This design was run with a modified .lib file in place of the original IHP SG13G2 PDK's. Gate delays, capacitances and power were changed (see the excerpt below), so these are not the results of the original IHP SG13G2. The PDK's .lef, .gds and wire RC files are unchanged.

--- config.mk ---
export PLATFORM = ihp-sg13g2
export DESIGN_NAME = rle_encoder_stream
export DESIGN_NICKNAME = d
export VERILOG_FILES = /design/src/rtl/rle_encoder_stream.sv
export SDC_FILE = /design/constraint.sdc
export NUM_CORES = 1
export LEC_CHECK = 0
export BUFFER_PORTS_ARGS = -buffer_cell sg13g2_buf_2
export CAP_MARGIN = 20
export CORE_UTILIZATION = 25
export CTS_CLUSTER_SIZE = 7
export DETAILED_ROUTE_END_ITERATION = 10
export LIB_FILES = /design/modified/sg13g2_stdcell_typ_1p20V_25C.lib
export SLEW_MARGIN = 25
export SYNTH_ARGS = -nofsm -noshare
export SYNTH_HDL_FRONTEND = slang
export SYNTH_SLANG_ARGS = --single-unit
--- constraint.sdc ---
create_clock -name clk -period 3.2 [get_ports clk]
set_input_delay 0.32 -clock clk [delete_from_list [all_inputs] [get_ports clk]]
set_output_delay 0.32 -clock clk [all_outputs]
set_load 0.1 [all_outputs]
--- src/rtl/rle_encoder_stream.sv ---
// Streaming run-length encoder: one pixel per beat in, (value, run-length) entries out.
// A single output register holds each entry; frame end is marked by in_last_i.
module rle_encoder_stream #(
    parameter int unsigned DATA_W = 8,
    parameter int unsigned CNT_W  = 8,
    parameter int unsigned STAT_W = 16
) (
    input  logic              clk,
    input  logic              rst,
    input  logic              start_i,
    input  logic              raw_mode_i,
    input  logic [DATA_W-1:0] in_data_i,
    input  logic              in_valid_i,
    input  logic              in_last_i,
    output logic              in_ready_o,
    output logic [DATA_W-1:0] out_data_o,
    output logic [CNT_W-1:0]  out_count_o,
    output logic              out_last_o,
    output logic              out_valid_o,
    input  logic              out_ready_i,
    output logic              done_o,
    output logic              busy_o,
    output logic [STAT_W-1:0] original_count_o,
    output logic [STAT_W-1:0] compressed_count_o
);

    localparam logic [CNT_W-1:0]  CntMax  = '1;
    localparam logic [STAT_W-1:0] StatMax = '1;

    typedef enum logic [1:0] {
        StIdle,
        StRun,
        StFlush
    } state_e;

    state_e              state_q, state_d;
    logic                raw_q, raw_d;
    logic                first_q, first_d;
    logic [DATA_W-1:0]   run_val_q, run_val_d;
    logic [CNT_W-1:0]    run_cnt_q, run_cnt_d;
    logic                out_valid_q, out_valid_d;
    logic [DATA_W-1:0]   out_data_q, out_data_d;
    logic [CNT_W-1:0]    out_count_q, out_count_d;
    logic                out_last_q, out_last_d;
    logic                done_q, done_d;
    logic [STAT_W-1:0]   orig_q, orig_d;
    logic [STAT_W-1:0]   comp_q, comp_d;

    logic out_free;
    logic in_ready;
    logic accept;
    logic xfer;

    // The output register is free if empty or draining this cycle.
    assign out_free = !out_valid_q || out_ready_i;
    assign in_ready = (state_q == StRun) && out_free;
    assign accept   = in_valid_i && in_ready;
    assign xfer     = out_valid_q && out_ready_i;

    always_comb begin
        state_d     = state_q;
        raw_d       = raw_q;
        first_d     = first_q;
        run_val_d   = run_val_q;
        run_cnt_d   = run_cnt_q;
        out_valid_d = out_valid_q;
        out_data_d  = out_data_q;
        out_count_d = out_count_q;
        out_last_d  = out_last_q;
        orig_d      = orig_q;
        comp_d      = comp_q;
        done_d      = xfer && out_last_q;

        if (xfer) begin
            out_valid_d = 1'b0;
            comp_d      = (comp_q == StatMax) ? comp_q : comp_q + STAT_W'(1);
        end

        unique case (state_q)
            StIdle: begin
                if (start_i) begin
                    orig_d  = '0;
                    comp_d  = '0;
                    first_d = 1'b1;
                    raw_d   = raw_mode_i;
                    state_d = StRun;
                end
            end
            StRun: begin
                if (accept) begin
                    orig_d = (orig_q == StatMax) ? orig_q : orig_q + STAT_W'(1);
                    if (first_q) begin
                        run_val_d = in_data_i;
                        run_cnt_d = CNT_W'(1);
                        first_d   = 1'b0;
                    end else if (!raw_q && (in_data_i == run_val_q) && (run_cnt_q != CntMax)) begin
                        run_cnt_d = run_cnt_q + CNT_W'(1);
                    end else begin
                        out_valid_d = 1'b1;
                        out_data_d  = run_val_q;
                        out_count_d = run_cnt_q;
                        out_last_d  = 1'b0;
                        run_val_d   = in_data_i;
                        run_cnt_d   = CNT_W'(1);
                    end
                    if (in_last_i) begin
                        state_d = StFlush;
                    end
                end
            end
            StFlush: begin
                if (out_free) begin
                    out_valid_d = 1'b1;
                    out_data_d  = run_val_q;
                    out_count_d = run_cnt_q;
                    out_last_d  = 1'b1;
                    state_d     = StIdle;
                end
            end
            default: state_d = StIdle;
        endcase
    end

    always_ff @(posedge clk or posedge rst) begin
        if (rst) begin
            state_q     <= StIdle;
            raw_q       <= 1'b0;
            first_q     <= 1'b1;
            run_val_q   <= '0;
            run_cnt_q   <= '0;
            out_valid_q <= 1'b0;
            out_data_q  <= '0;
            out_count_q <= '0;
            out_last_q  <= 1'b0;
            done_q      <= 1'b0;
            orig_q      <= '0;
            comp_q      <= '0;
        end else begin
            state_q     <= state_d;
            raw_q       <= raw_d;
            first_q     <= first_d;
            run_val_q   <= run_val_d;
            run_cnt_q   <= run_cnt_d;
            out_valid_q <= out_valid_d;
            out_data_q  <= out_data_d;
            out_count_q <= out_count_d;
            out_last_q  <= out_last_d;
            done_q      <= done_d;
            orig_q      <= orig_d;
            comp_q      <= comp_d;
        end
    end

    assign in_ready_o         = in_ready;
    assign out_valid_o        = out_valid_q;
    assign out_data_o         = out_data_q;
    assign out_count_o        = out_count_q;
    assign out_last_o         = out_last_q;
    assign done_o             = done_q;
    assign busy_o             = (state_q != StIdle);
    assign original_count_o   = orig_q;
    assign compressed_count_o = comp_q;

endmodule
--- ihp-sg13g2_excerpts/config.mk ---
# Some lines of ihp-sg13g2/config.mk
# The design's config.mk overrides what is set with ?=.
export DONT_USE_CELLS += \
sg13g2_lgcp_1 \
sg13g2_sighold \
sg13g2_slgcp_1 \
sg13g2_dfrbp_2
export CORE_MARGIN ?= 17.5
export PLACE_DENSITY ?= 0.65
export MIN_ROUTING_LAYER    ?= Metal2
export MAX_ROUTING_LAYER    ?= Metal5
--- ihp-sg13g2_excerpts/tech.lef ---
# Some lines of ihp-sg13g2/lef/sg13g2_tech.lef
LAYER Metal1
  TYPE ROUTING ;
  DIRECTION HORIZONTAL ;
  PITCH 0.42 ;
  WIDTH 0.16 ;
END Metal1
LAYER Metal2
  TYPE ROUTING ;
  DIRECTION VERTICAL ;
  PITCH 0.48 ;
  WIDTH 0.20 ;
END Metal2
LAYER Metal3
  TYPE ROUTING ;
  DIRECTION HORIZONTAL ;
  PITCH 0.42 ;
  WIDTH 0.20 ;
END Metal3
LAYER Metal4
  TYPE ROUTING ;
  DIRECTION VERTICAL ;
  PITCH 0.48 ;
  WIDTH 0.20 ;
END Metal4
LAYER Metal5
  TYPE ROUTING ;
  DIRECTION HORIZONTAL ;
  PITCH 0.42 ;
  WIDTH 0.20 ;
END Metal5
# Some lines of ihp-sg13g2/lef/sg13g2_stdcell.lef
SITE CoreSite
  CLASS CORE ;
  SIZE 0.48 BY 3.78 ;
END CoreSite
--- ihp-sg13g2_excerpts/setRC.tcl ---
# Some lines of ihp-sg13g2/setRC.tcl
# kohm/um and pF/um, for estimates until the routed wires are extracted.
set_layer_rc -layer Metal2 -resistance 2.53519E-03 -capacitance 1.69121E-04
set_layer_rc -layer Metal3 -resistance 1.54329E-03 -capacitance 1.82832E-04
set_layer_rc -layer Metal4 -resistance 6.31424E-04 -capacitance 1.66454E-04
set_layer_rc -layer Metal5 -resistance 6.84051E-04 -capacitance 8.57431E-05
set_wire_rc -signal -resistance 2.07259E-03 -capacitance 1.73072E-04
set_wire_rc -clock -resistance 2.48603E-03 -capacitance 1.44812E-04
--- ihp-sg13g2_excerpts/modified/cells.lib ---
/* Modified .lib (not the original IHP SG13G2 values) */
/* An excerpt, not the whole library; the values are the modified ones that the flow read. It holds,
   for a selection of cell families, the type with the most total area after synthesis of run 1.
   Some cells of the worst setup path after layout of run 1 are included. Some of that path's arcs
   have their delay table, with only the index points near the path's slews and loads. Of an arc's
   conditions, only those that set its delay on the path are kept. The other tables are samples, cut
   to their first index points. Other cells, attributes and tables are omitted. */
/* /design/modified/sg13g2_stdcell_typ_1p20V_25C.lib (modified) */
library (sg13g2_stdcell_typ_1p20V_25C) {
  delay_model : table_lookup;
  capacitive_load_unit (1,pf);
  leakage_power_unit : "1pW";
  time_unit : "1ns";
  voltage_unit : "1V";
  nom_voltage : 1.2;
  power_lut_template (POWER_7x7ds1) {
    variable_1 : input_transition_time;
    variable_2 : total_output_net_capacitance;
  }
  lu_table_template (TIMING_DELAY_7x7ds1) {
    variable_1 : input_net_transition;
    variable_2 : total_output_net_capacitance;
  }
  power_lut_template (passive_POWER_7x1ds1) {
    variable_1 : input_transition_time;
  }
  cell (sg13g2_a21oi_1) {
    area : 9.072;
    cell_leakage_power : 131.649;
    pin (Y) {
      direction : "output";
      function : "!((A1*A2)+B1)";
      max_capacitance : 0.3;
      timing () {
        related_pin : "A1";
        timing_sense : negative_unate;
        timing_type : combinational;
        cell_rise (TIMING_DELAY_7x7ds1) {
          index_1 ("0.0186, 0.0966");
          index_2 ("0.001, 0.0234, 0.039");
          values ( \
            "0.0731799, 0.278777, 0.419228", \
            "0.113331, 0.329413, 0.470526" \
          );
        }
      }
    }
    pin (A1) {
      direction : "input";
      capacitance : 0.00331531;
    }
    pin (A2) {
      direction : "input";
      capacitance : 0.00335444;
    }
    pin (B1) {
      direction : "input";
      capacitance : 0.00316612;
    }
  }
  cell (sg13g2_and2_1) {
    area : 9.072;
    cell_leakage_power : 173.389;
    pin (X) {
      direction : "output";
      function : "(A*B)";
      max_capacitance : 0.3;
      timing () {
        related_pin : "A";
        timing_sense : positive_unate;
        timing_type : combinational;
        cell_rise (TIMING_DELAY_7x7ds1) {
          index_1 ("0.0186, 0.0966, 0.174");
          index_2 ("0.001, 0.0234");
          values ( \
            "0.0855238, 0.174256", \
            "0.127048, 0.217036", \
            "0.154298, 0.245352" \
          );
        }
      }
    }
    pin (A) {
      direction : "input";
      capacitance : 0.00269511;
    }
    pin (B) {
      direction : "input";
      capacitance : 0.00268829;
    }
  }
  cell (sg13g2_buf_1) {
    area : 7.2576;
    cell_leakage_power : 136.793;
    pin (X) {
      direction : "output";
      function : "A";
      max_capacitance : 0.3;
      timing () {
        related_pin : "A";
        timing_sense : positive_unate;
        timing_type : combinational;
        cell_fall (TIMING_DELAY_7x7ds1) {
          index_1 ("0.0186, 0.0966, 0.174, 0.3294, 0.6408");
          index_2 ("0.039, 0.0648");
          values ( \
            "0.144202, 0.20217", \
            "0.178856, 0.23687", \
            "0.200507, 0.258676", \
            "0.231848, 0.290081", \
            "0.274993, 0.333088" \
          );
        }
      }
    }
    pin (A) {
      direction : "input";
      capacitance : 0.00212759;
    }
  }
  cell (sg13g2_dfrbpq_1) {
    area : 48.9888;
    cell_leakage_power : 326.73;
    pin (Q) {
      direction : "output";
      function : "IQ";
      max_capacitance : 0.3;
      timing () {
        related_pin : "CLK";
        timing_sense : non_unate;
        timing_type : rising_edge;
        cell_rise (TIMING_DELAY_7x7ds1) {
          index_1 ("0.0186, 0.0966");
          index_2 ("0.001, 0.0234, 0.039, 0.0648");
          values ( \
            "0.239157, 0.338981, 0.405254, 0.515215", \
            "0.296641, 0.397344, 0.463795, 0.573208" \
          );
        }
      }
    }
    pin (CLK) {
      direction : "input";
      capacitance : 0.00324053;
      internal_power () {
        rise_power (passive_POWER_7x1ds1) {
          index_1 ("0.0186, 0.0966");
          values ( \
            "0.0123724, 0.0119398" \
          );
        }
      }
    }
    pin (D) {
      direction : "input";
      capacitance : 0.00166096;
    }
    pin (RESET_B) {
      direction : "input";
      capacitance : 0.00595139;
    }
    ff (IQ,IQN) {
      clear : "RESET_B'";
      clocked_on : "CLK";
      next_state : "D";
    }
  }
  cell (sg13g2_inv_1) {
    area : 5.4432;
    cell_leakage_power : 46.6224;
    pin (Y) {
      direction : "output";
      function : "!(A)";
      max_capacitance : 0.3;
      timing () {
        related_pin : "A";
        timing_sense : negative_unate;
        timing_type : combinational;
        cell_rise (TIMING_DELAY_7x7ds1) {
          index_1 ("0.0186, 0.0966");
          index_2 ("0.001, 0.0234, 0.039");
          values ( \
            "0.0255002, 0.105272, 0.15889", \
            "0.0493934, 0.15795, 0.213704" \
          );
        }
      }
    }
    pin (A) {
      direction : "input";
      capacitance : 0.00338359;
    }
  }
  cell (sg13g2_mux2_1) {
    area : 18.144;
    cell_leakage_power : 278.363;
    pin (X) {
      direction : "output";
      function : "(!S*A0)+(S*A1)";
      max_capacitance : 0.3;
      timing () {
        related_pin : "S";
        timing_sense : negative_unate;
        timing_type : combinational;
        when : "(A0 * !A1)";
        cell_rise (TIMING_DELAY_7x7ds1) {
          index_1 ("0.0966, 0.174, 0.3294");
          index_2 ("0.001, 0.0234, 0.039");
          values ( \
            "0.199476, 0.2924, 0.350954", \
            "0.227228, 0.320117, 0.378565", \
            "0.266617, 0.359592, 0.418123" \
          );
        }
      }
      internal_power () {
        related_pin : "S";
        rise_power (POWER_7x7ds1) {
          index_1 ("0.0186, 0.0966");
          index_2 ("0.001, 0.0234, 0.039");
          values ( \
            "0.00698911, 0.00728217, 0.00730335", \
            "0.00691878, 0.00719698, 0.00724195" \
          );
        }
      }
    }
    pin (A0) {
      direction : "input";
      capacitance : 0.00286397;
    }
    pin (A1) {
      direction : "input";
      capacitance : 0.00297115;
    }
    pin (S) {
      direction : "input";
      capacitance : 0.00520182;
    }
  }
  cell (sg13g2_nand3_1) {
    area : 9.072;
    cell_leakage_power : 56.6701;
    pin (Y) {
      direction : "output";
      function : "!(A*B*C)";
      max_capacitance : 0.3;
      internal_power () {
        related_pin : "C";
        rise_power (POWER_7x7ds1) {
          index_1 ("0.0186, 0.0966");
          index_2 ("0.001, 0.0234, 0.039");
          values ( \
            "0.00183941, 0.00184873, 0.00181775", \
            "0.00167336, 0.00176529, 0.00176075" \
          );
        }
      }
    }
    pin (A) {
      direction : "input";
      capacitance : 0.0025342;
    }
    pin (B) {
      direction : "input";
      capacitance : 0.00264835;
    }
    pin (C) {
      direction : "input";
      capacitance : 0.00262167;
    }
  }
  cell (sg13g2_nand4_1) {
    area : 10.8864;
    pin (Y) {
      direction : "output";
      function : "!(A*B*C*D)";
      max_capacitance : 0.3;
      timing () {
        related_pin : "B";
        timing_sense : negative_unate;
        timing_type : combinational;
        cell_fall (TIMING_DELAY_7x7ds1) {
          index_1 ("0.0966, 0.174");
          index_2 ("0.001, 0.0234, 0.039");
          values ( \
            "0.100989, 0.292474, 0.420325", \
            "0.120157, 0.324059, 0.45285" \
          );
        }
      }
    }
    pin (A) {
      direction : "input";
      capacitance : 0.00252651;
    }
    pin (B) {
      direction : "input";
      capacitance : 0.0026491;
    }
    pin (C) {
      direction : "input";
      capacitance : 0.00266558;
    }
    pin (D) {
      direction : "input";
      capacitance : 0.00263942;
    }
  }
  cell (sg13g2_nor3_1) {
    area : 9.072;
    cell_leakage_power : 79.8706;
    pin (Y) {
      direction : "output";
      function : "!(A+B+C)";
      max_capacitance : 0.3;
      timing () {
        related_pin : "A";
        timing_sense : negative_unate;
        timing_type : combinational;
        cell_rise (TIMING_DELAY_7x7ds1) {
          index_1 ("0.0186, 0.0966, 0.174");
          index_2 ("0.001, 0.0234");
          values ( \
            "0.0936553, 0.336234", \
            "0.124855, 0.36964", \
            "0.143803, 0.396113" \
          );
        }
      }
    }
    pin (A) {
      direction : "input";
      capacitance : 0.00373362;
    }
    pin (B) {
      direction : "input";
      capacitance : 0.0037476;
    }
    pin (C) {
      direction : "input";
      capacitance : 0.00359446;
    }
  }
  cell (sg13g2_o21ai_1) {
    area : 9.072;
    cell_leakage_power : 81.0496;
    pin (Y) {
      direction : "output";
      function : "!((A1+A2)*B1)";
      max_capacitance : 0.3;
      timing () {
        related_pin : "A1";
        timing_sense : negative_unate;
        timing_type : combinational;
        cell_rise (TIMING_DELAY_7x7ds1) {
          index_1 ("0.0186, 0.0966");
          index_2 ("0.001, 0.0234");
          values ( \
            "0.119646, 0.400292", \
            "0.170673, 0.458297" \
          );
        }
      }
    }
    pin (A1) {
      direction : "input";
      capacitance : 0.00337155;
    }
    pin (A2) {
      direction : "input";
      capacitance : 0.0033406;
    }
    pin (B1) {
      direction : "input";
      capacitance : 0.00320963;
    }
  }
  cell (sg13g2_or2_1) {
    area : 9.072;
    cell_leakage_power : 117.193;
    pin (X) {
      direction : "output";
      function : "(A+B)";
      max_capacitance : 0.3;
    }
    pin (A) {
      direction : "input";
      capacitance : 0.0021725;
    }
    pin (B) {
      direction : "input";
      capacitance : 0.00202147;
    }
  }
  cell (sg13g2_or3_1) {
    area : 12.7008;
    pin (X) {
      direction : "output";
      function : "(A+B+C)";
      max_capacitance : 0.3;
      timing () {
        related_pin : "A";
        timing_sense : positive_unate;
        timing_type : combinational;
        cell_fall (TIMING_DELAY_7x7ds1) {
          index_1 ("0.174, 0.3294");
          index_2 ("0.0234, 0.039");
          values ( \
            "0.395419, 0.454736", \
            "0.443498, 0.503528" \
          );
        }
      }
    }
    pin (A) {
      direction : "input";
      capacitance : 0.00228292;
    }
    pin (B) {
      direction : "input";
      capacitance : 0.00222431;
    }
    pin (C) {
      direction : "input";
      capacitance : 0.00211471;
    }
  }
  cell (sg13g2_xnor2_1) {
    area : 14.5152;
    cell_leakage_power : 144.128;
    pin (Y) {
      direction : "output";
      function : "!(A^B)";
      max_capacitance : 0.3;
      timing () {
        related_pin : "A";
        timing_sense : positive_unate;
        timing_type : combinational;
        when : "B";
        cell_rise (TIMING_DELAY_7x7ds1) {
          index_1 ("0.0186, 0.0966, 0.174");
          index_2 ("0.001, 0.0234, 0.039");
          values ( \
            "0.118867, 0.229672, 0.300184", \
            "0.169373, 0.281783, 0.352642", \
            "0.203921, 0.318142, 0.389275" \
          );
        }
      }
    }
    pin (A) {
      direction : "input";
      capacitance : 0.00505961;
    }
    pin (B) {
      direction : "input";
      capacitance : 0.00457948;
    }
  }
}
# results with the modified .lib
Use of the excerpt's cells after synthesis of run 1 --
Instances and area:
- dfrbpq_1 | count 71, area of all instances 3478.2 um^2
- nand3_1 | count 57, area of all instances 517.1 um^2
- mux2_1 | count 27, area of all instances 489.9 um^2
- nand4_1 | count 25, area of all instances 272.2 um^2
- o21ai_1 | count 27, area of all instances 244.9 um^2
- and2_1 | count 22, area of all instances 199.6 um^2
- a21oi_1 | count 20, area of all instances 181.4 um^2
- buf_1 | count 25, area of all instances 181.4 um^2
- xnor2_1 | count 11, area of all instances 159.7 um^2
- nor3_1 | count 17, area of all instances 154.2 um^2
- inv_1 | count 22, area of all instances 119.8 um^2
- or2_1 | count 4, area of all instances 36.3 um^2
- or3_1 | count 1, area of all instances 12.7 um^2
- other types (21) | count 140, area of all instances 1409.7 um^2
- all cells | count 469, area of all instances 7457.1 um^2

Slew, load and delay along the final worst setup path of run 1 --
Loads are pin plus wire capacitance. Wire resistance can move a delay away from a plain table lookup.
Launch: path kind register to register, clock arrival at the launching flip-flop 0.2860 ns
Arcs:
- dfrbpq_1 | pins CLK -> Q, edge in and out rise -> rise, wire delay to the input 0.0000 ns, slew at the input 0.0277 ns, fanout 5, output load 0.0240 pF, cell delay 0.3480 ns
- xnor2_1 | pins A -> Y, edge in and out rise -> rise, wire delay to the input 0.0001 ns, slew at the input 0.1578 ns, fanout 1, output load 0.0035 pF, cell delay 0.2092 ns
- nand4_1 | pins B -> Y, edge in and out rise -> fall, wire delay to the input 0.0000 ns, slew at the input 0.1185 ns, fanout 2, output load 0.0127 pF, cell delay 0.2084 ns
- or3_1 | pins A -> X, edge in and out fall -> fall, wire delay to the input 0.0002 ns, slew at the input 0.1858 ns, fanout 5, output load 0.0309 pF, cell delay 0.4275 ns
- buf_1 | pins A -> X, edge in and out fall -> fall, wire delay to the input 0.0004 ns, slew at the input 0.1792 ns, fanout 7, output load 0.0500 pF, cell delay 0.2256 ns
- buf_1 | pins A -> X, edge in and out fall -> fall, wire delay to the input 0.0012 ns, slew at the input 0.1617 ns, fanout 8, output load 0.0613 pF, cell delay 0.2465 ns
- mux2_1 | pins S -> X, edge in and out fall -> rise, wire delay to the input 0.0001 ns, slew at the input 0.1958 ns, fanout 1, output load 0.0050 pF, cell delay 0.2494 ns
- nand2_1 | pins A -> Y, edge in and out rise -> fall, wire delay to the input 0.0000 ns, slew at the input 0.0530 ns, fanout 1, output load 0.0021 pF, cell delay 0.0469 ns
At the end point: arrival 2.2496 ns, required time 3.3023 ns, slack 1.0527 ns

# results with the modified .lib
==> impl_metrics.tcl, run 1 <==
set metrics [dict create \
    track_usage_pct 5.01 \
    vias_per_cell 6.46 \
    fin_worst_skew_ps 3.05 \
    taps 0 \
    synth_area_um2 7460 \
    start_kind "register" \
    port_buffers 67 \
    grt_pass1_vias 3659 \
    routedWlPerCell_um 28.3 \
    core_um2 29300 \
    die-area_um2 43100 \
    place.gp.congestion 0.453 \
    p_leak_nw 1110 \
    via_count 3600 \
    antenna_found_initial 0 \
    drt-initial-drc-count 214 \
    synth-main-ff-cell "dfrbpq_1" \
    boundaryPins 68 \
    finalNonFillerCells 557 \
    worstHoldEndpoint "run_val_q[4]" \
    metal2_length_um 8450 \
    row_count 45 \
    reg2reg_to "out_count_o[7]" \
    r2r-start "run_val_q[6]" \
    cts.hold.buffers_added 0 \
    num-fill-cells 1962 \
    worstPathMaxFanout 8 \
    yosys_warnings 1 \
    holdPathStages 2 \
    cts_buffers 17 \
    hp-class "input port to register" \
    ys_types 34 \
    wl_metal4_um 399 \
    status "finished with violations" \
    clock-root-buffer "buf_8" \
    cap_viol_max_count 0 \
    place_inst 531 \
    dr.pass1.iters 4 \
    rsz0062_at_grt "no" \
    final_nets 565 \
    crit_required_ps 3300 \
    powerDensity_nw_per_um2 463 \
    dp.final_hpwl_um 12000 \
    path_class "register to register" \
    reg2reg_depth 7 \
    syn_nets 484 \
    postCtsSetupRepairBufs 0 \
    ant_nets 0 \
    cts_resized 0 \
    drc 0 \
    hold_viol 0 \
    dieHeight_um 208 \
    clk_pin_slew_ps 30 \
    fmax_ghz 0.466 \
    clkSinkCount 71 \
    period_share_pct 67.1 \
    tns_ps 0 \
    ys_ff_latch 71 \
    mostFrequentLayoutCells "dfrbpq_1, buf_2, nand3_1" \
    drv_fanout 1 \
    areaGrowthSynthToFinish_pct 17.4 \
    dr_wl_metal3_um 6910 \
    grt_overflow_total 0 \
    diodes 0 \
    grt_max_degree 17 \
    clk_latency_ps 290 \
    ir_drop_mv 5.33 \
    cts_max_level 4 \
    ys_seq_area_share_pct 46.6 \
    grt_pass1_wl_um 24800 \
    mostFrequentLayoutCell "dfrbpq_1" \
    tightest_slew_ps 796 \
    cts_max_path_buffers 2 \
    reg2reg_slack_ps 1050 \
    slew_violations 0 \
    violations "max-fanout violations" \
    critical_path_arrival_ps 2250 \
    hold_path_startpoint "in_data_i[4]" \
    drive_above_1_share_pct 16.5 \
    min_period_ps 2150 \
    post_synth_inst_count 469 \
    relSlewSlack_pct 68.3 \
    synth.avg_cell_area_um2 15.9 \
    cts_tree "built" \
    worstSetupEndpointType "register" \
    initial_utilization_pct 25.4 \
    die_w_um 208 \
    setup-violations-final 0 \
    wirelength_um 15800 \
]
per-layer routing:
| metal | share of wire (%) | vias up | GRT usage (%) |
|---|---|---|---|
| Metal5 | 0 | - | 0 |
| Metal4 | 2.5 | 0 | 0 |
| Metal3 | 44 | 55 | 7.80 |
| Metal2 | 54 | 1670 | 12.7 |
| Metal1 | - | 1875 | - |
cell usage after synthesis, types with 2 or more instances:
cell	count	area [µm²]
a21o_1	6	76.2
a21oi_1	20	181
a221oi_1	12	174
a22oi_1	2	21.7
and2_1	22	200
and3_1	7	88.9
and4_1	7	102
buf_1	25	181
buf_2	16	145
buf_4	2	29.0
buf_8	2	47.2
dfrbpq_1	71	3480
inv_1	22	120
mux2_1	27	490
nand2_1	45	327
nand2b_1	6	54.4
nand3_1	57	517
nand4_1	25	272
nor2_1	20	145
nor2b_1	3	27.2
nor3_1	17	154
o21ai_1	27	245
or2_1	4	36.3
or4_1	2	29.0
xnor2_1	11	160
xor2_1	3	43.5
metrics by stage:
| step | hold slack, ps | utilization, % | setup slack (ps) | cell area (µm²) | total power, W |
|---|---|---|---|---|---|
| after global routing | 267 | 29.9 | 890 | 8760 | 0.00420 |
| after global placement | 471 | 27.1 | 1030 | 7960 | 0.00274 |
| after detailed placement | 469 | 27.1 | 1020 | 7960 | 0.00275 |
| after floorplan | 447 | - | 622 | 7460 | 0.00252 |
| final | 293 | 29.9 | 1050 | 8760 | 0.00405 |
| after CTS | 275 | 29.9 | 1050 | 8760 | 0.00408 |
critical path: stages (launching register included):
cell	delay (ps)
dfrbpq_1	350
xnor2_1	210
nand4_1	210
or3_1	430
buf_1	230
buf_1	250
mux2_1	250
nand2_1	50
cells by family (layout without fill, tap and decap cells):
logic type,after synthesis,in the layout,synth area share [%]
AO/OA/AOI/OAI,68,68,9.56
AND/OR/NAND/NOR,222,222,27.5
flip-flops,71,71,46.6
buffers and inverters,67,155,7.01
XOR/XNOR,14,14,2.73
multiplexers,27,27,6.57
worst max path at each step:
stage                       startpoint                     to  slack, ps  cells after the start
after global routing      run_val_q[0]         out_count_o[4]        890                      7
after floorplan                    rst  compressed_count_o[0]        620                      1
after global placement     out_ready_i    original_count_o[4]       1030                      6
after CTS                 run_val_q[6]         out_count_o[1]       1050                      7
final                     run_val_q[6]         out_count_o[7]       1050                      7
after detailed placement   out_ready_i    original_count_o[4]       1020                      6
sequential cells by signal (all words and copies together), names as in the netlist:
| signal | count |
|---|---|
| raw_q | 1 |
| state_q | 2 |
| out_last_o | 1 |
| run_cnt_q | 8 |
| done_o | 1 |
| original_count_o | 16 |
| out_data_o | 8 |
| first_q | 1 |
| out_valid_o | 1 |
| compressed_count_o | 16 |
| out_count_o | 8 |
| run_val_q | 8 |
power by group:
group	total (W)	switching, W	internal (W)
combinational	0.000982	0.000710	0.000272
clock	0.00132	0.000335	0.000986
sequential	0.00175	0.000123	0.00163
cell type report:
type	instances	area, µm²	area share (%)
timing repair buffer	107	904	10.3
sequential	71	3480	39.7
clock buffer	17	749	8.56
inverter	22	120	1.37
clock inverter	9	49.0	0.559
multi-input combinational	331	3460	39.5
(Power assumes the default switching activity.)
==> inputs of run 2 (changes only) <==
==> constraint.sdc (replaced) <==
create_clock -name clk -period 1.9 [get_ports clk]
set_input_delay 0.19 -clock clk [delete_from_list [all_inputs] [get_ports clk]]
set_output_delay 0.19 -clock clk [all_outputs]
set_load 0.1 [all_outputs]
# results with the modified .lib
==> impl_metrics.tcl, run 2 (same netlist as run 1, synthesis figures left out) <==
set metrics [dict create \
    violations "max-fanout violations" \
    hp-class "input port to register" \
    critical_path_arrival_ps 1870 \
    tightest_slew_ps 293 \
    power.total_w 0.00697 \
    diodes 0 \
    cap_viol_max_count 0 \
    relSlewSlack_pct 88.3 \
    drive_above_1_share_pct 21.4 \
    hold_viol 0 \
    ir_drop_mv 13.9 \
    slew_violations 0 \
    cts_max_path_buffers 2 \
    setup-violations-final 0 \
    die_w_um 208 \
    multiInputGateArea_um2 3460 \
    num-fill-cells 1948 \
    path_class "register to register" \
    powerDensity_nw_per_um2 758 \
    wirelength_um 15900 \
    drc 0 \
    routedWlPerCell_um 26.3 \
    period_share_pct 93.1 \
    cts_max_level 4 \
    dr.pass1.iters 4 \
    cts.hold.buffers_added 0 \
    mostFrequentLayoutCell "buf_1" \
    drt-initial-drc-count 178 \
    tns_ps 0 \
    track_usage_pct 5.06 \
    p_leak_nw 1090 \
    worstSetupEndpointType "register" \
    row_count 45 \
    clk_latency_ps 300 \
    status "finished with violations" \
    grt_max_degree 17 \
    core_um2 29300 \
    final_nets 605 \
    die-area_um2 43100 \
    clock-root-buffer "buf_8" \
    dieHeight_um 208 \
    min_period_ps 1770 \
    seqCellArea_um2 3530 \
    ant_nets 0 \
    place.gp.congestion 0.471 \
    crit_required_ps 2000 \
    cts_buffers 17 \
    grt_overflow_total 0 \
    rsz0062_at_grt "no" \
    clkSinkCount 71 \
    taps 0 \
    via_count 3608 \
    boundaryPins 68 \
    dp.final_hpwl_um 12200 \
    grt_pass1_vias 3720 \
    worstPathMaxFanout 8 \
    port_buffers 67 \
    start_kind "register" \
    vias_per_cell 5.98 \
    cts_tree "built" \
    grt_pass1_wl_um 24700 \
    initial_utilization_pct 25.4 \
    fin_util_pct 31.4 \
    antenna_found_initial 0 \
    areaGrowthSynthToFinish_pct 23.3 \
    clk_pin_slew_ps 30 \
    fmax_ghz 0.565 \
    fin_worst_skew_ps 13.1 \
    mostFrequentLayoutCells "buf_1, buf_2, nand3_1" \
    drv_fanout 1 \
]
[run 2: cell types whose count changed in the layout (fill, tap and decap cells not counted)]
cell / change
dfrbpq_2: +29
inv_1: -1
buf_2: +3
buf_1: +40
dfrbpq_1: -29
nor3_2: +1
buf_4: +1
nor3_1: -1
inv_2: +1
buf_8: +2
[run 2: power by group]
group	switching [W]	total [W]	internal, W
Combinational	0.00126	0.00180	0.000542
Clock	0.000556	0.00227	0.00171
Sequential	0.000154	0.00291	0.00276
[run 2: worst paths after layout]
| check | cells past startpoint | startpoint | slack (ps) | to |
|---|---|---|---|---|
| max in group asynchronous | 4 | rst | 1120 | compressed_count_o[7] |
| worst max register to register | 7 | run_val_q[0] | 130 | run_cnt_q[0] |
| worst min register to register | 2 | out_last_o | 470 | done_o |
| min in group asynchronous | 3 | rst | 370 | original_count_o[14] |
| worst min-delay path | 2 | raw_mode_i | 160 | raw_q |
| worst max-delay path | 7 | run_val_q[0] | 130 | run_cnt_q[0] |
[run 2: repair_timing]
item	4_1_cts	5_1_grt
hold endpoints to repair	0	0
setup buffers	0	8
resized for setup	0	1
setup endpoints to repair	0	7
[run 2: final cells by class]
type | count | area share [%]
Clock buffer | 23 | 8.62
Timing Repair Buffer | 147 | 13.5
Clock inverter | 9 | 0.533
Multi-Input combinational cell | 331 | 37.7
Inverter | 22 | 1.32
Sequential cell | 71 | 38.4
[run 2: layer usage]
layer   up-vias  routed length [µm]  track usage (%)
Metal4        0                 111                0
Metal1     1966                   -                -
Metal3       29                7540             8.61
Metal5        -                   0                0
Metal2     1613                8220             11.9
[run 2: through the flow]
step | setup slack, ps | instances | area, µm² | hold WS, ps
after CTS | 93.8 | 595 | 9130 | 138
after floorplan | 2.90 | 469 | 7520 | 326
final | 130 | 603 | 9200 | 156
after detailed placement | 134 | 563 | 8290 | 457
after global placement | 182 | 563 | 8290 | 451
after global routing | 9.87 | 603 | 9200 | 146
[run 2: worst max-delay path, cell delays in order (launching register included)]
cell	delay, ps
dfrbpq_1	290
xnor2_1	180
nand4_1	190
buf_1	120
nor4_2	240
buf_1	230
a21oi_2	140
a21o_1	190
==> inputs of run 3 (changes only) <==
--- a/config.mk
+++ b/config.mk
@@ -11,6 +11,7 @@
 export CTS_CLUSTER_SIZE = 7
 export DETAILED_ROUTE_END_ITERATION = 10
 export LIB_FILES = /design/modified/sg13g2_stdcell_typ_1p20V_25C.lib
+export REMOVE_ABC_BUFFERS = 1
 export SLEW_MARGIN = 25
 export SYNTH_ARGS = -nofsm -noshare
 export SYNTH_HDL_FRONTEND = slang
# results with the modified .lib
==> impl_metrics.tcl, run 3 (same netlist as run 1, synthesis figures left out) <==
set metrics [dict create \
    drive_above_1_share_pct 17.8 \
    critical_path_arrival_ps 1860 \
    reg2reg_slack_ps 140 \
    boundaryPins 68 \
    routedWlPerCell_um 26.3 \
    mostFrequentLayoutCell "buf_2" \
    wirelength_um 15800 \
    violations "max-fanout violations" \
    die_w_um 208 \
    powerDensity_nw_per_um2 759 \
    start_kind "register" \
    dp.final_hpwl_um 12100 \
    clkSinkCount 71 \
    clock-root-buffer "buf_8" \
    ir_drop_mv 7.63 \
    row_count 45 \
    initial_utilization_pct 25.4 \
    drt-initial-drc-count 168 \
    cts_max_path_buffers 2 \
    mostFrequentLayoutCells "buf_2, dfrbpq_1, buf_1" \
    reg2reg_depth 7 \
    p_leak_nw 1090 \
    drv_fanout 1 \
    power.total_w 0.00695 \
    cap_viol_max_count 0 \
    path_class "register to register" \
    dr_wl_metal3_um 7120 \
    cts_tree "built" \
    grt_pass1_vias 3809 \
    tightest_slew_ps 300 \
    taps 0 \
    port_buffers 67 \
    clk_latency_ps 290 \
    rsz0062_at_grt "no" \
    metal2_length_um 8460 \
    wl_metal4_um 195 \
    antenna_found_initial 0 \
    ant_nets 0 \
    cts_max_level 4 \
    dieHeight_um 208 \
    worstHoldEndpoint "raw_q" \
    areaGrowthSynthToFinish_pct 22.8 \
    reg2reg_to "out_count_o[0]" \
    fin_worst_skew_ps 7.73 \
    slew_violations 0 \
    dr.pass1.iters 4 \
    design_area_um2 9160 \
    grt_pass1_wl_um 25000 \
    r2r-start "run_val_q[2]" \
    track_usage_pct 5.00 \
    period_share_pct 92.8 \
    worstPathMaxFanout 6 \
    crit_required_ps 2000 \
    fmax_ghz 0.567 \
    status "finished with violations" \
    cts_buffers 17 \
    worstSetupEndpointType "register" \
    core_um2 29300 \
    setup-violations-final 0 \
    min_period_ps 1760 \
    placed_area_um2 8320 \
    place.gp.congestion 0.458 \
    vias_per_cell 6.12 \
    relSlewSlack_pct 88.0 \
    hp-class "input port to register" \
    hold_viol 0 \
    grt_max_degree 17 \
    diodes 0 \
    hold_path_startpoint "raw_mode_i" \
    via_count 3677 \
    drc 0 \
    die-area_um2 43100 \
    grt_overflow_total 0 \
    fin_util_pct 31.2 \
    cp-startpoint "run_val_q[2]" \
    holdPathStages 2 \
    final_nets 609 \
    clk_pin_slew_ps 30 \
]
==> run 3: layer usage <==
metal   global-route usage [%]  part of all wire [%]  up-vias
Metal5                       0                     0        -
Metal4                       0                   1.2        0
Metal3                    8.22                    45       41
Metal2                    12.2                    54     1667
Metal1                       -                     -     1969
==> run 3: area by class of cell <==
class,instances,area [µm²]
clock buffer,17,749
clock inverter,9,49.0
fill,1954,20200
inverter,22,120
multi-input combinational,331,3460
sequential,71,3480
timing repair buffer,151,1310
==> run 3: what timing repair did <==
action,4_1_cts,5_1_grt
hold buffers,0,0
setup buffers,0,4
hold endpoints to repair,0,0
setup endpoints to repair,0,13
resized for setup,0,1
==> run 3: worst max-delay path by stage <==
stage               slack (ps)                   end
floorplan                 -560   original_count_o[4]
global placement           150        out_count_o[3]
detailed placement          60        out_count_o[4]
CTS                         70        out_count_o[0]
global route                 1  original_count_o[13]
finish                     140        out_count_o[0]
==> run 3: per-stage QoR <==
stage / setup TNS [ps] / hold slack (ps) / cells / setup WS (ps)
detailed placement: 0 / 458 / 571 / 58.3
floorplan: -55680 / 326 / 424 / -556
global placement: 0 / 455 / 571 / 150
CTS: 0 / 148 / 597 / 67.7
global route: 0 / 144 / 601 / 1.49
finish: 0 / 155 / 601 / 138
==> run 3: worst max-delay path, cell delays in order, from the launching register on <==
cell,delay [ps]
dfrbpq_1,340
xnor2_1,210
nand3_1,160
or3_1,310
buf_4,130
buf_1,150
mux2_1,220
nand2_1,50
==> run 3: power breakdown <==
part           internal, W  switching (W)
clock network      0.00166       0.000575
registers          0.00274       0.000149
logic             0.000564        0.00127
total              0.00496        0.00199
